**config.mk**
```make
export PLATFORM = asap7
export DESIGN_NAME = uart_tx
export DESIGN_NICKNAME = d
export VERILOG_FILES = /design/src/rtl/uart_tx.sv
export SDC_FILE = /design/constraint.sdc
export NUM_CORES = 1
export LEC_CHECK = 0
export BUFFER_PORTS_ARGS = -buffer_cell BUFx2_ASAP7_75t_R
export CAP_MARGIN = 20
export CORE_UTILIZATION = 35
export CORNER = BC
export CTS_CLUSTER_DIAMETER = 40
export CTS_CLUSTER_SIZE = 28
export DETAILED_ROUTE_END_ITERATION = 8
export SKIP_CTS_REPAIR_TIMING = 1
export SYNTH_ARGS = -nofsm -noshare
export SYNTH_HDL_FRONTEND = slang
export SYNTH_SLANG_ARGS = --single-unit
```
**constraint.sdc**
```tcl
# times in ps, capacitances in fF
create_clock -name clkTx -period 230 [get_ports clkTx]
set_clock_uncertainty 20 [all_clocks]
set_input_delay 11.5 -clock clkTx [delete_from_list [all_inputs] [get_ports clkTx]]
set_output_delay 11.5 -clock clkTx [all_outputs]
set_load 1 [all_outputs]
```
**src/rtl/uart_tx.sv**
```systemverilog
// uart_tx: 8-bit UART transmitter, start bit, LSB-first data, one stop bit.
// Define PARITY_EN to insert an even-parity bit between the data and stop bits.
module uart_tx #(
    parameter int unsigned CLKS_PER_BIT = 8
) (
    input  logic       clkTx,
    input  logic       reset,
    input  logic       txStart,
    input  logic [7:0] txData,
    output logic       serialOutput,
    output logic       txBusy,
    output logic       txDone
);

    typedef enum logic [2:0] {
        StIdle   = 3'd0,
        StStart  = 3'd1,
        StData   = 3'd2,
`ifdef PARITY_EN
        StParity = 3'd3,
`endif
        StStop   = 3'd4
    } txStateT;

    // Four bits covers the whole legal CLKS_PER_BIT range of 2..16.
    localparam logic [3:0] LastCnt = 4'(CLKS_PER_BIT - 1);

    txStateT    stateQ, stateD;
    logic [3:0] cycleCntQ, cycleCntD;
    logic [2:0] bitIdxQ, bitIdxD;
    logic [7:0] shiftQ, shiftD;
    logic       serialQ, serialD;
    logic       busyQ, busyD;
    logic       doneQ, doneD;
    logic       bitEnd;
`ifdef PARITY_EN
    logic       parityQ, parityD;
`endif

    assign bitEnd       = (cycleCntQ == LastCnt);
    assign serialOutput = serialQ;
    assign txBusy       = busyQ;
    assign txDone       = doneQ;

    always_comb begin
        stateD    = stateQ;
        cycleCntD = cycleCntQ;
        bitIdxD   = bitIdxQ;
        shiftD    = shiftQ;
        serialD   = serialQ;
        busyD     = busyQ;
        doneD     = 1'b0;
`ifdef PARITY_EN
        parityD   = parityQ;
`endif
        case (stateQ)
            StIdle: begin
                serialD   = 1'b1;
                busyD     = 1'b0;
                cycleCntD = 4'd0;
                bitIdxD   = 3'd0;
                if (txStart) begin
                    stateD  = StStart;
                    shiftD  = txData;
                    serialD = 1'b0;
                    busyD   = 1'b1;
`ifdef PARITY_EN
                    parityD = ^txData;
`endif
                end
            end
            StStart: begin
                if (bitEnd) begin
                    stateD    = StData;
                    cycleCntD = 4'd0;
                    bitIdxD   = 3'd0;
                    serialD   = shiftQ[0];
                end else begin
                    cycleCntD = cycleCntQ + 4'd1;
                end
            end
            StData: begin
                if (bitEnd) begin
                    cycleCntD = 4'd0;
                    bitIdxD   = bitIdxQ + 3'd1;
                    if (bitIdxQ == 3'd7) begin
`ifdef PARITY_EN
                        stateD  = StParity;
                        serialD = parityQ;
`else
                        stateD  = StStop;
                        serialD = 1'b1;
`endif
                    end else begin
                        // Next data bit sits one place up before the shift lands.
                        shiftD  = shiftQ >> 1;
                        serialD = shiftQ[1];
                    end
                end else begin
                    cycleCntD = cycleCntQ + 4'd1;
                end
            end
`ifdef PARITY_EN
            StParity: begin
                if (bitEnd) begin
                    stateD    = StStop;
                    cycleCntD = 4'd0;
                    serialD   = 1'b1;
                end else begin
                    cycleCntD = cycleCntQ + 4'd1;
                end
            end
`endif
            StStop: begin
                serialD = 1'b1;
                if (bitEnd) begin
                    stateD    = StIdle;
                    cycleCntD = 4'd0;
                    busyD     = 1'b0;
                    doneD     = 1'b1;
                end else begin
                    cycleCntD = cycleCntQ + 4'd1;
                end
            end
            default: begin
                stateD    = StIdle;
                cycleCntD = 4'd0;
                bitIdxD   = 3'd0;
                serialD   = 1'b1;
                busyD     = 1'b0;
            end
        endcase
    end

    always_ff @(posedge clkTx) begin
        if (reset) begin
            stateQ    <= StIdle;
            cycleCntQ <= 4'd0;
            bitIdxQ   <= 3'd0;
            shiftQ    <= 8'd0;
            serialQ   <= 1'b1;
            busyQ     <= 1'b0;
            doneQ     <= 1'b0;
`ifdef PARITY_EN
            parityQ   <= 1'b0;
`endif
        end else begin
            stateQ    <= stateD;
            cycleCntQ <= cycleCntD;
            bitIdxQ   <= bitIdxD;
            shiftQ    <= shiftD;
            serialQ   <= serialD;
            busyQ     <= busyD;
            doneQ     <= doneD;
`ifdef PARITY_EN
            parityQ   <= parityD;
`endif
        end
    end

endmodule
```
==> results of run 1 <==
==> power by group <==
group | switching (µW) | total [µW] | internal [µW]
Sequential | 39.4 | 247 | 207
Clock | 44.7 | 91.9 | 47.2
Combinational | 177 | 330 | 153
Total | 261 | 669 | 407
==> flip-flops by register name, summed over array words and instances, names as in the netlist <==
name          cells
bitIdxQ           3
cycleCntQ         4
serialOutput      1
shiftQ            8
stateQ            3
txBusy            1
txDone            1
==> layer usage <==
layer	share of wire	global-route usage
M2	0.44	0.1257
M7	0	0
M5	0.031	0.01762
M6	0	0
M3	0.45	0.08759
M4	0.073	0.01406
==> cells in the mapped netlist <==
library cell | instances | area (µm²)
AND2x2 | 8 | 0.6998
AND3x1 | 6 | 0.5249
AND4x1 | 3 | 0.3062
AND4x2 | 8 | 0.9331
AND5x1 | 1 | 0.1166
AO211x2 | 1 | 0.2333
AO21x1 | 3 | 0.2624
AO221x1 | 1 | 0.1458
AO31x2 | 1 | 0.2333
AO32x1 | 2 | 0.2333
AOI211x1 | 10 | 1.750
AOI21x1 | 2 | 0.2333
AOI221x1 | 1 | 0.2041
BUFx2 | 4 | 0.2916
BUFx3 | 1 | 0.08748
BUFx4f | 1 | 0.1166
BUFx6f | 1 | 0.1458
DFFHQNx1 | 21 | 6.124
INVx1 | 12 | 0.5249
NAND2x1 | 5 | 0.4374
NAND2x2 | 2 | 0.2916
NAND3x1 | 2 | 0.3208
NOR2x1 | 4 | 0.3499
NOR3x1 | 1 | 0.1604
OA211x2 | 5 | 0.5832
OA21x2 | 3 | 0.3062
OA31x2 | 1 | 0.2187
OAI21x1 | 9 | 1.050
OR2x4 | 1 | 0.1166
OR3x1 | 10 | 0.8748
OR4x1 | 3 | 0.3062
XNOR2x2 | 1 | 0.1604
XOR2x2 | 2 | 0.3208
==> final timing paths <==
kind / slack [ps] / cells past startpoint / end
min: -0.006 / 5 / stateQ[1]$_SDFFE_PP0P_
min reg2reg: 21 / 1 / shiftQ[6]$_SDFFE_PP0P_
max: 21 / 5 / shiftQ[7]$_SDFFE_PP0P_
max reg2reg: 21 / 5 / shiftQ[7]$_SDFFE_PP0P_
==> kinds of logic (layout without fill, tap and decap cells) <==
| family | Yosys count | after routing | share of synthesized area |
|---|---|---|---|
| flops | 21 | 21 | 0.3281 |
| compound gates | 39 | 39 | 0.2922 |
| buf+inv | 19 | 49 | 0.06250 |
| xor+xnor | 3 | 3 | 0.02578 |
| simple gates | 54 | 54 | 0.2914 |
==> stage by stage <==
stage,std cells,hold WS (ps),area (µm²)
after floorplan,136,-4.358,18.66
after global placement,199,16.93,20.92
after detailed placement,199,16.76,20.92
after CTS,203,-24.86,21.37
after global routing,218,0.5532,22.47
final,218,-0.006044,22.47
==> critical path: stages (launching register included) <==
cell      delay [ps]
DFFHQNx1          62
AND4x2            38
AO31x2            31
NAND2x2           19
AO32x1            27
BUFx2             13
==> area by class of cell <==
type	count	area [µm²]	share of cell area
clock buffers	4	0.4520	0.02012
inverters	12	0.5249	0.02336
multi-input cells	96	11.37	0.5062
flip-flops and latches	21	6.124	0.2726
well taps	52	1.516	0.06749
repair buffers	33	2.479	0.1103
==> flow_metrics.env, run 1 <==
export IMPL_diodes=0
export IMPL_violations="negative hold slack"
export IMPL_syn_num_nets=147
export IMPL_synth_warnings=1
export IMPL_rr_startpoint="stateQ[0]$_SDFFE_PP0P_"
export IMPL_synth_distinct_cells=33
export IMPL_crit_start="stateQ[0]$_SDFFE_PP0P_"
export IMPL_worst_slew_pin_transition_ps=53.81
export IMPL_pre_cts_ws_ps=28.65
export IMPL_rows=26
export IMPL_cp_end_kind="flop"
export IMPL_clkLatencyLatePin_ps=36
export IMPL_grt_use_total=0.05016
export IMPL_finalHoldViolations=1
export IMPL_period_needed_ps=208.9
export IMPL_slew_viol_final=0
export IMPL_ys_ff_latch=21
export IMPL_die_width_um=9.302
export IMPL_hp_start="reset"
export IMPL_avgSynthCellArea_um2=0.1372
export IMPL_cellPowerDensity_nw_per_um2=29750
export IMPL_ios=14
export IMPL_cts_made_buffers=3
export IMPL_drv_cap=0
export IMPL_drive_above_1_share=0.4217
export IMPL_grt_pass1_wl_um=567
export IMPL_gp_congestion=0.5529
export IMPL_via_count=1400
export IMPL_tns_ps=0
export IMPL_h_tree_depth=1
export IMPL_holdWs_ps=-0.006044
export IMPL_firstDrtPassIters=2
export IMPL_power_total_uw=668.5
export IMPL_synth_cells=136
export IMPL_io_buffers=13
export IMPL_dr_first_iter_drc_count=44
export IMPL_crit_arrival_ps=228
export IMPL_outcome="finished, violations left"
export IMPL_path_max_fanout=8
export IMPL_yosysSeqAreaShare=0.3281
export IMPL_first_global_vias=1241
export IMPL_leakage_uw=0.01277
export IMPL_wirelength_um=354
export IMPL_irDropWorstVdd_mv=4.821
export IMPL_grt_max_degree=20
export IMPL_hp_class="in2reg"
export IMPL_m3_length_um=159
export IMPL_final_util=0.4423
export IMPL_required_ps=250
export IMPL_cts_path_max_buffers=2
export IMPL_clkTransAtPathRegs_ps=28
export IMPL_max_freq_ghz=4.786
export IMPL_worst_setup_path_start_kind="flop"
export IMPL_via_per_inst=6.422
export IMPL_grt_ovfl_total=0
export IMPL_cts_tree="done"
export IMPL_period_share=0.9085
export IMPL_drt_antenna_violating_nets=0
export IMPL_worstSetupPathType="reg2reg"
export IMPL_routedWlPerCell_um=1.624
export IMPL_wl_m2_um=157
export IMPL_wl_m4_um=26
export IMPL_dieHeight_um=9.302
export IMPL_detailedPlacementHpwl_um=258.8
export IMPL_area_growth_pct=20.39
export IMPL_start_util=0.3674
export IMPL_die_area_um2=86.53
export IMPL_final_cell_mix="BUFx2 (31), DFFHQNx1 (21), INVx1 (12)"
export IMPL_cts_sinks=21
export IMPL_core_area_um2=50.80
export IMPL_synthesis_area_um2=18.66
export IMPL_max_slew_margin_rel=0.8319
export IMPL_final_setup_viol_count=0
export IMPL_cts_root_buffer="BUFx2"
export IMPL_rsz0062_at_grt="no"
export IMPL_drc_errors=0
export IMPL_fillerInstances=263
export IMPL_layout_commonest_cell="BUFx2"
export IMPL_setup_slack_ps=21.05
export IMPL_nets=178
(Power assumes the default switching activity.)
==> inputs of run 2 (changes only) <==
--- a/config.mk
+++ b/config.mk
@@ -8,4 +8,5 @@
 export BUFFER_PORTS_ARGS = -buffer_cell BUFx2_ASAP7_75t_R
 export CAP_MARGIN = 20
+export CORE_ASPECT_RATIO = 1.2
 export CORE_UTILIZATION = 35
 export CORNER = BC
--- a/constraint.sdc
+++ b/constraint.sdc
@@ -4,3 +4,3 @@
 set_input_delay 11.5 -clock clkTx [delete_from_list [all_inputs] [get_ports clkTx]]
 set_output_delay 11.5 -clock clkTx [all_outputs]
-set_load 1 [all_outputs]
+set_load 10 [all_outputs]
==> run 2 against run 1 <==
The run now ends clean; combinational power is 6.7% higher; via count down 2.2%; core utilization is 0.48 points lower; worst setup slack better by 6.7 ps; critical path depth unchanged; clock-buffer cell count unchanged; hold slack improved by 2.4 ps; design area increased by 0.45%; non-clock buffer count is 1 higher; wire length decreased by 4.5%.
==> flow_metrics.env, run 2 (synthesis gave the netlist of run 1 again) <==
export IMPL_hp_start="reset"
export IMPL_required_ps=248
export IMPL_worstSetupPathType="reg2reg"
export IMPL_cts_made_buffers=3
export IMPL_cp_top_family="flip-flops"
export IMPL_nets=179
export IMPL_outcome="finished clean"
export IMPL_slew_viol_final=0
export IMPL_die_width_um=8.665
export IMPL_layout_commonest_cell="BUFx2"
export IMPL_gp_congestion=0.5063
export IMPL_first_global_vias=1187
export IMPL_crit_arrival_ps=221
export IMPL_grt_use_total=0.04707
export IMPL_rows=29
export IMPL_detailedPlacementHpwl_um=258.6
export IMPL_routedWlPerCell_um=1.502
export IMPL_firstDrtPassIters=3
export IMPL_wirelength_um=338
export IMPL_irDropWorstVdd_mv=5.297
export IMPL_slowest_stage="DFFHQNx1"
export IMPL_rr_startpoint="stateQ[2]$_SDFFE_PP0P_"
export IMPL_start_util=0.3618
export IMPL_cp_end_kind="flop"
export IMPL_top_register="shiftQ"
export IMPL_h_tree_depth=1
export IMPL_finalHoldViolations=0
export IMPL_dieHeight_um=9.998
export IMPL_grt_pass1_wl_um=532
export IMPL_grt_ovfl_total=0
export IMPL_final_cell_mix="BUFx2 (32), DFFHQNx1 (21), INVx1 (12)"
export IMPL_die_area_um2=86.63
export IMPL_crit_start="stateQ[2]$_SDFFE_PP0P_"
export IMPL_cts_root_buffer="BUFx2"
export IMPL_via_per_inst=6.084
export IMPL_drive_above_1_share=0.4251
export IMPL_cellPowerDensity_nw_per_um2=29370
export IMPL_cts_path_max_buffers=2
export IMPL_area_growth_pct=20.94
export IMPL_setup_slack_ps=27.75
export IMPL_max_freq_ghz=4.944
export IMPL_reg_largest_list="shiftQ: 8 flops, cycleCntQ: 4 flops"
export IMPL_final_setup_viol_count=0
export IMPL_hp_class="in2reg"
export IMPL_cts_tree="done"
export IMPL_io_buffers=13
export IMPL_core_area_um2=51.58
export IMPL_cts_sinks=21
export IMPL_drc_errors=0
export IMPL_ios=14
export IMPL_drv_cap=0
export IMPL_clkLatencyLatePin_ps=35
export IMPL_max_slew_margin_rel=0.8351
export IMPL_via_count=1369
export IMPL_rsz0062_at_grt="no"
export IMPL_largest_reg_flops=8
export IMPL_drt_antenna_violating_nets=0
export IMPL_period_needed_ps=202.2
export IMPL_leakage_uw=0.01270
export IMPL_worst_slew_pin_transition_ps=52.78
export IMPL_crit_chain="AND4x2 -> AO31x2 -> NAND2x2 -> AO32x1 -> BUFx2"
export IMPL_crit_path_max_incr_delay_ps=58
export IMPL_holdWs_ps=2.374
export IMPL_final_util=0.4375
export IMPL_pre_cts_ws_ps=34.21
export IMPL_clkTransAtPathRegs_ps=28
export IMPL_path_max_fanout=8
export IMPL_period_share=0.8793
export IMPL_worst_setup_path_start_kind="flop"
export IMPL_grt_max_degree=16
export IMPL_diodes=0
export IMPL_path_buf_inv=1
export IMPL_tns_ps=0
export IMPL_dr_first_iter_drc_count=28
==> run 2: area by class of cell <==
type / count / area (µm²)
sequential: 21 / 6.124
multi-input combinational: 96 / 11.37
fill: 260 / 29.01
tap: 58 / 1.691
inverter: 12 / 0.5249
timing repair buffer: 34 / 2.566
clock buffer: 4 / 0.2916
==> run 2: metal layers <==
metal  global-route usage  wire [µm]  share of wire  up-vias
M7                      0          0              0        -
M6                      0          0              0        0
M5                0.01490          8          0.024        0
M4                0.01177         13          0.038       12
M3                 0.1046        180           0.53       50
M2                0.09452        135           0.40      742
M1                      -          -              -      565
==> run 2: tightest hold or removal path: cells and delay by family <==
kind / cells / cell delay (ps)
AND/OR/NAND/NOR: 1 / 7
buffers and inverters: 3 / 36
AO/OA/AOI/OAI: 1 / 15
==> run 2: power breakdown <==
group	leakage [µW]	total [µW]	switching (µW)	internal (µW)
sequential	0.00339	243	36.0	207
combinational	0.00913	352	197	155
clock	0.000174	67.5	44.1	23.4
total	0.0127	663	277	386
==> run 2: per-stage QoR <==
step	cells	total power, µW	area (µm²)
3_5_place_dp	206	590.9	21.18
4_1_cts	210	653.5	21.48
2_1_floorplan	136	553.3	18.66
6_report	225	662.9	22.57
5_1_grt	225	682.6	22.57
3_3_place_gp	206	588.9	21.18
==> run 2: worst paths after layout <==
path	endpoint	slack, ps	depth (start not counted)
max	shiftQ[7]$_SDFFE_PP0P_	28	5
min	stateQ[1]$_SDFFE_PP0P_	2	5
max reg2reg	shiftQ[7]$_SDFFE_PP0P_	28	5
min reg2reg	shiftQ[4]$_SDFFE_PP0P_	21	1
==> inputs of run 3 (changes only) <==
PLACE_DENSITY = 0.55   (was not set)
==> run 3 against run 2 <==
Cell count shrank 0.44%; sequential cell count unchanged; register-to-register slack worse by 10 ps; critical path depth unchanged.
==> flow_metrics.env, run 3 (synthesis gave the netlist of run 1 again) <==
export IMPL_wirelength_um=357
export IMPL_cellPowerDensity_nw_per_um2=30280
export IMPL_max_slew_margin_rel=0.8239
export IMPL_rsz0062_at_grt="no"
export IMPL_via_count=1345
export IMPL_required_ps=246
export IMPL_max_freq_ghz=4.702
export IMPL_diodes=0
export IMPL_routedWlPerCell_um=1.594
export IMPL_cts_made_buffers=3
export IMPL_via_per_inst=6.004
export IMPL_setup_slack_ps=17.34
export IMPL_fillerInstances=261
export IMPL_worstSetupPathType="reg2reg"
export IMPL_multi_input_area_um2=11.37
export IMPL_clkLatencyLatePin_ps=36
export IMPL_die_width_um=8.665
export IMPL_regArea_um2=6.124
export IMPL_crit_chain="AND4x2 -> AO31x2 -> NAND2x2 -> AO32x1 -> BUFx2"
export IMPL_cts_path_max_buffers=2
export IMPL_finalHoldViolations=0
export IMPL_crit_path_max_incr_delay_ps=63
export IMPL_ios=14
export IMPL_outcome="finished clean"
export IMPL_drt_antenna_violating_nets=0
export IMPL_io_buffers=13
export IMPL_slew_viol_final=0
export IMPL_grt_use_total=0.05174
export IMPL_irDropWorstVdd_mv=5.096
export IMPL_grt_ovfl_total=0
export IMPL_leakage_uw=0.01281
export IMPL_hp_class="in2reg"
export IMPL_die_area_um2=86.63
export IMPL_layout_commonest_cell="BUFx2"
export IMPL_dr_first_iter_drc_count=27
export IMPL_detailedPlacementHpwl_um=271.3
export IMPL_worst_slew_pin_transition_ps=56.35
export IMPL_reg_largest_list="shiftQ: 8 flops, cycleCntQ: 4 flops"
export IMPL_holdWs_ps=2.596
export IMPL_final_setup_viol_count=0
export IMPL_dieHeight_um=9.998
export IMPL_largest_reg_flops=8
export IMPL_h_tree_depth=1
export IMPL_period_share=0.9246
export IMPL_firstDrtPassIters=2
export IMPL_clkTransAtPathRegs_ps=29
export IMPL_cts_sinks=21
export IMPL_rows=29
export IMPL_drive_above_1_share=0.4217
export IMPL_top_register="shiftQ"
export IMPL_crit_arrival_ps=229
export IMPL_drc_errors=0
export IMPL_start_util=0.3618
export IMPL_gp_congestion=0.5194
export IMPL_area_growth_pct=21.41
export IMPL_drv_cap=0
export IMPL_slowest_stage="DFFHQNx1"
export IMPL_period_needed_ps=212.7
export IMPL_final_cell_mix="BUFx2 (30), DFFHQNx1 (21), INVx1 (12)"
export IMPL_cts_root_buffer="BUFx2"
export IMPL_first_global_vias=1259
export IMPL_core_area_um2=51.58
export IMPL_grt_pass1_wl_um=581
export IMPL_pre_cts_ws_ps=29.62
export IMPL_worst_setup_path_start_kind="flop"
export IMPL_grt_max_degree=15
export IMPL_nets=178
export IMPL_cp_end_kind="flop"
export IMPL_cts_tree="done"
export IMPL_power_total_uw=686.0
export IMPL_path_max_fanout=8
export IMPL_tns_ps=0
## run 3: changes by cell type in the layout (fill, tap and decap cells not counted)
cell / before / now
BUFx2: 32 / 30
BUFx12: 0 / 1
## run 3: metal layers
layer,track usage,routed length [µm],vias to the layer above
M4,0.01177,12,8
M7,0,0,-
M2,0.1102,147,732
M5,0.01589,7,0
M1,-,-,563
M6,0,0,0
M3,0.1108,190,42
## run 3: worst paths after layout
check                              start                     end  slack (ps)  depth (start not counted)
hold / removal                 txData[4]  shiftQ[4]$_SDFFE_PP0P_           3                          5
hold reg to reg   shiftQ[0]$_SDFFE_PP0P_  shiftQ[0]$_SDFFE_PP0P_          20                          1
setup reg to reg  stateQ[2]$_SDFFE_PP0P_  shiftQ[7]$_SDFFE_PP0P_          17                          5
setup / recovery  stateQ[2]$_SDFFE_PP0P_  shiftQ[7]$_SDFFE_PP0P_          17                          5
## run 3: report_power, final
| part | switching (µW) | leakage [µW] | internal [µW] |
|---|---|---|---|
| combinational | 196 | 0.00906 | 153 |
| sequential | 37.0 | 0.00339 | 207 |
| clock | 45.2 | 0.000359 | 47.2 |
| total | 278 | 0.0128 | 408 |
## run 3: stage by stage
| step | instances | area, µm² | utilization |
|---|---|---|---|
| after floorplan | 136 | 18.66 | - |
| after global placement | 206 | 21.18 | 0.4107 |
| after detailed placement | 206 | 21.18 | 0.4107 |
| after CTS | 210 | 21.64 | 0.4194 |
| after global routing | 224 | 22.66 | 0.4392 |
| final | 224 | 22.66 | 0.4392 |
## run 3: layout make-up
type | instances | share of cell area
Multi-Input combinational cell | 96 | 0.5019
Sequential cell | 21 | 0.2703
Tap cell | 58 | 0.07465
Clock buffer | 4 | 0.01995
Inverter | 12 | 0.02317
Timing Repair Buffer | 33 | 0.1100
## run 3: worst max-delay path: cells and delay by family, from the launching register on
family | cells | cell delay, ps
AOI/OAI and AO/OA | 2 | 58
buffers and inverters | 1 | 14
DFF | 1 | 63
and+or+nand+nor | 2 | 56
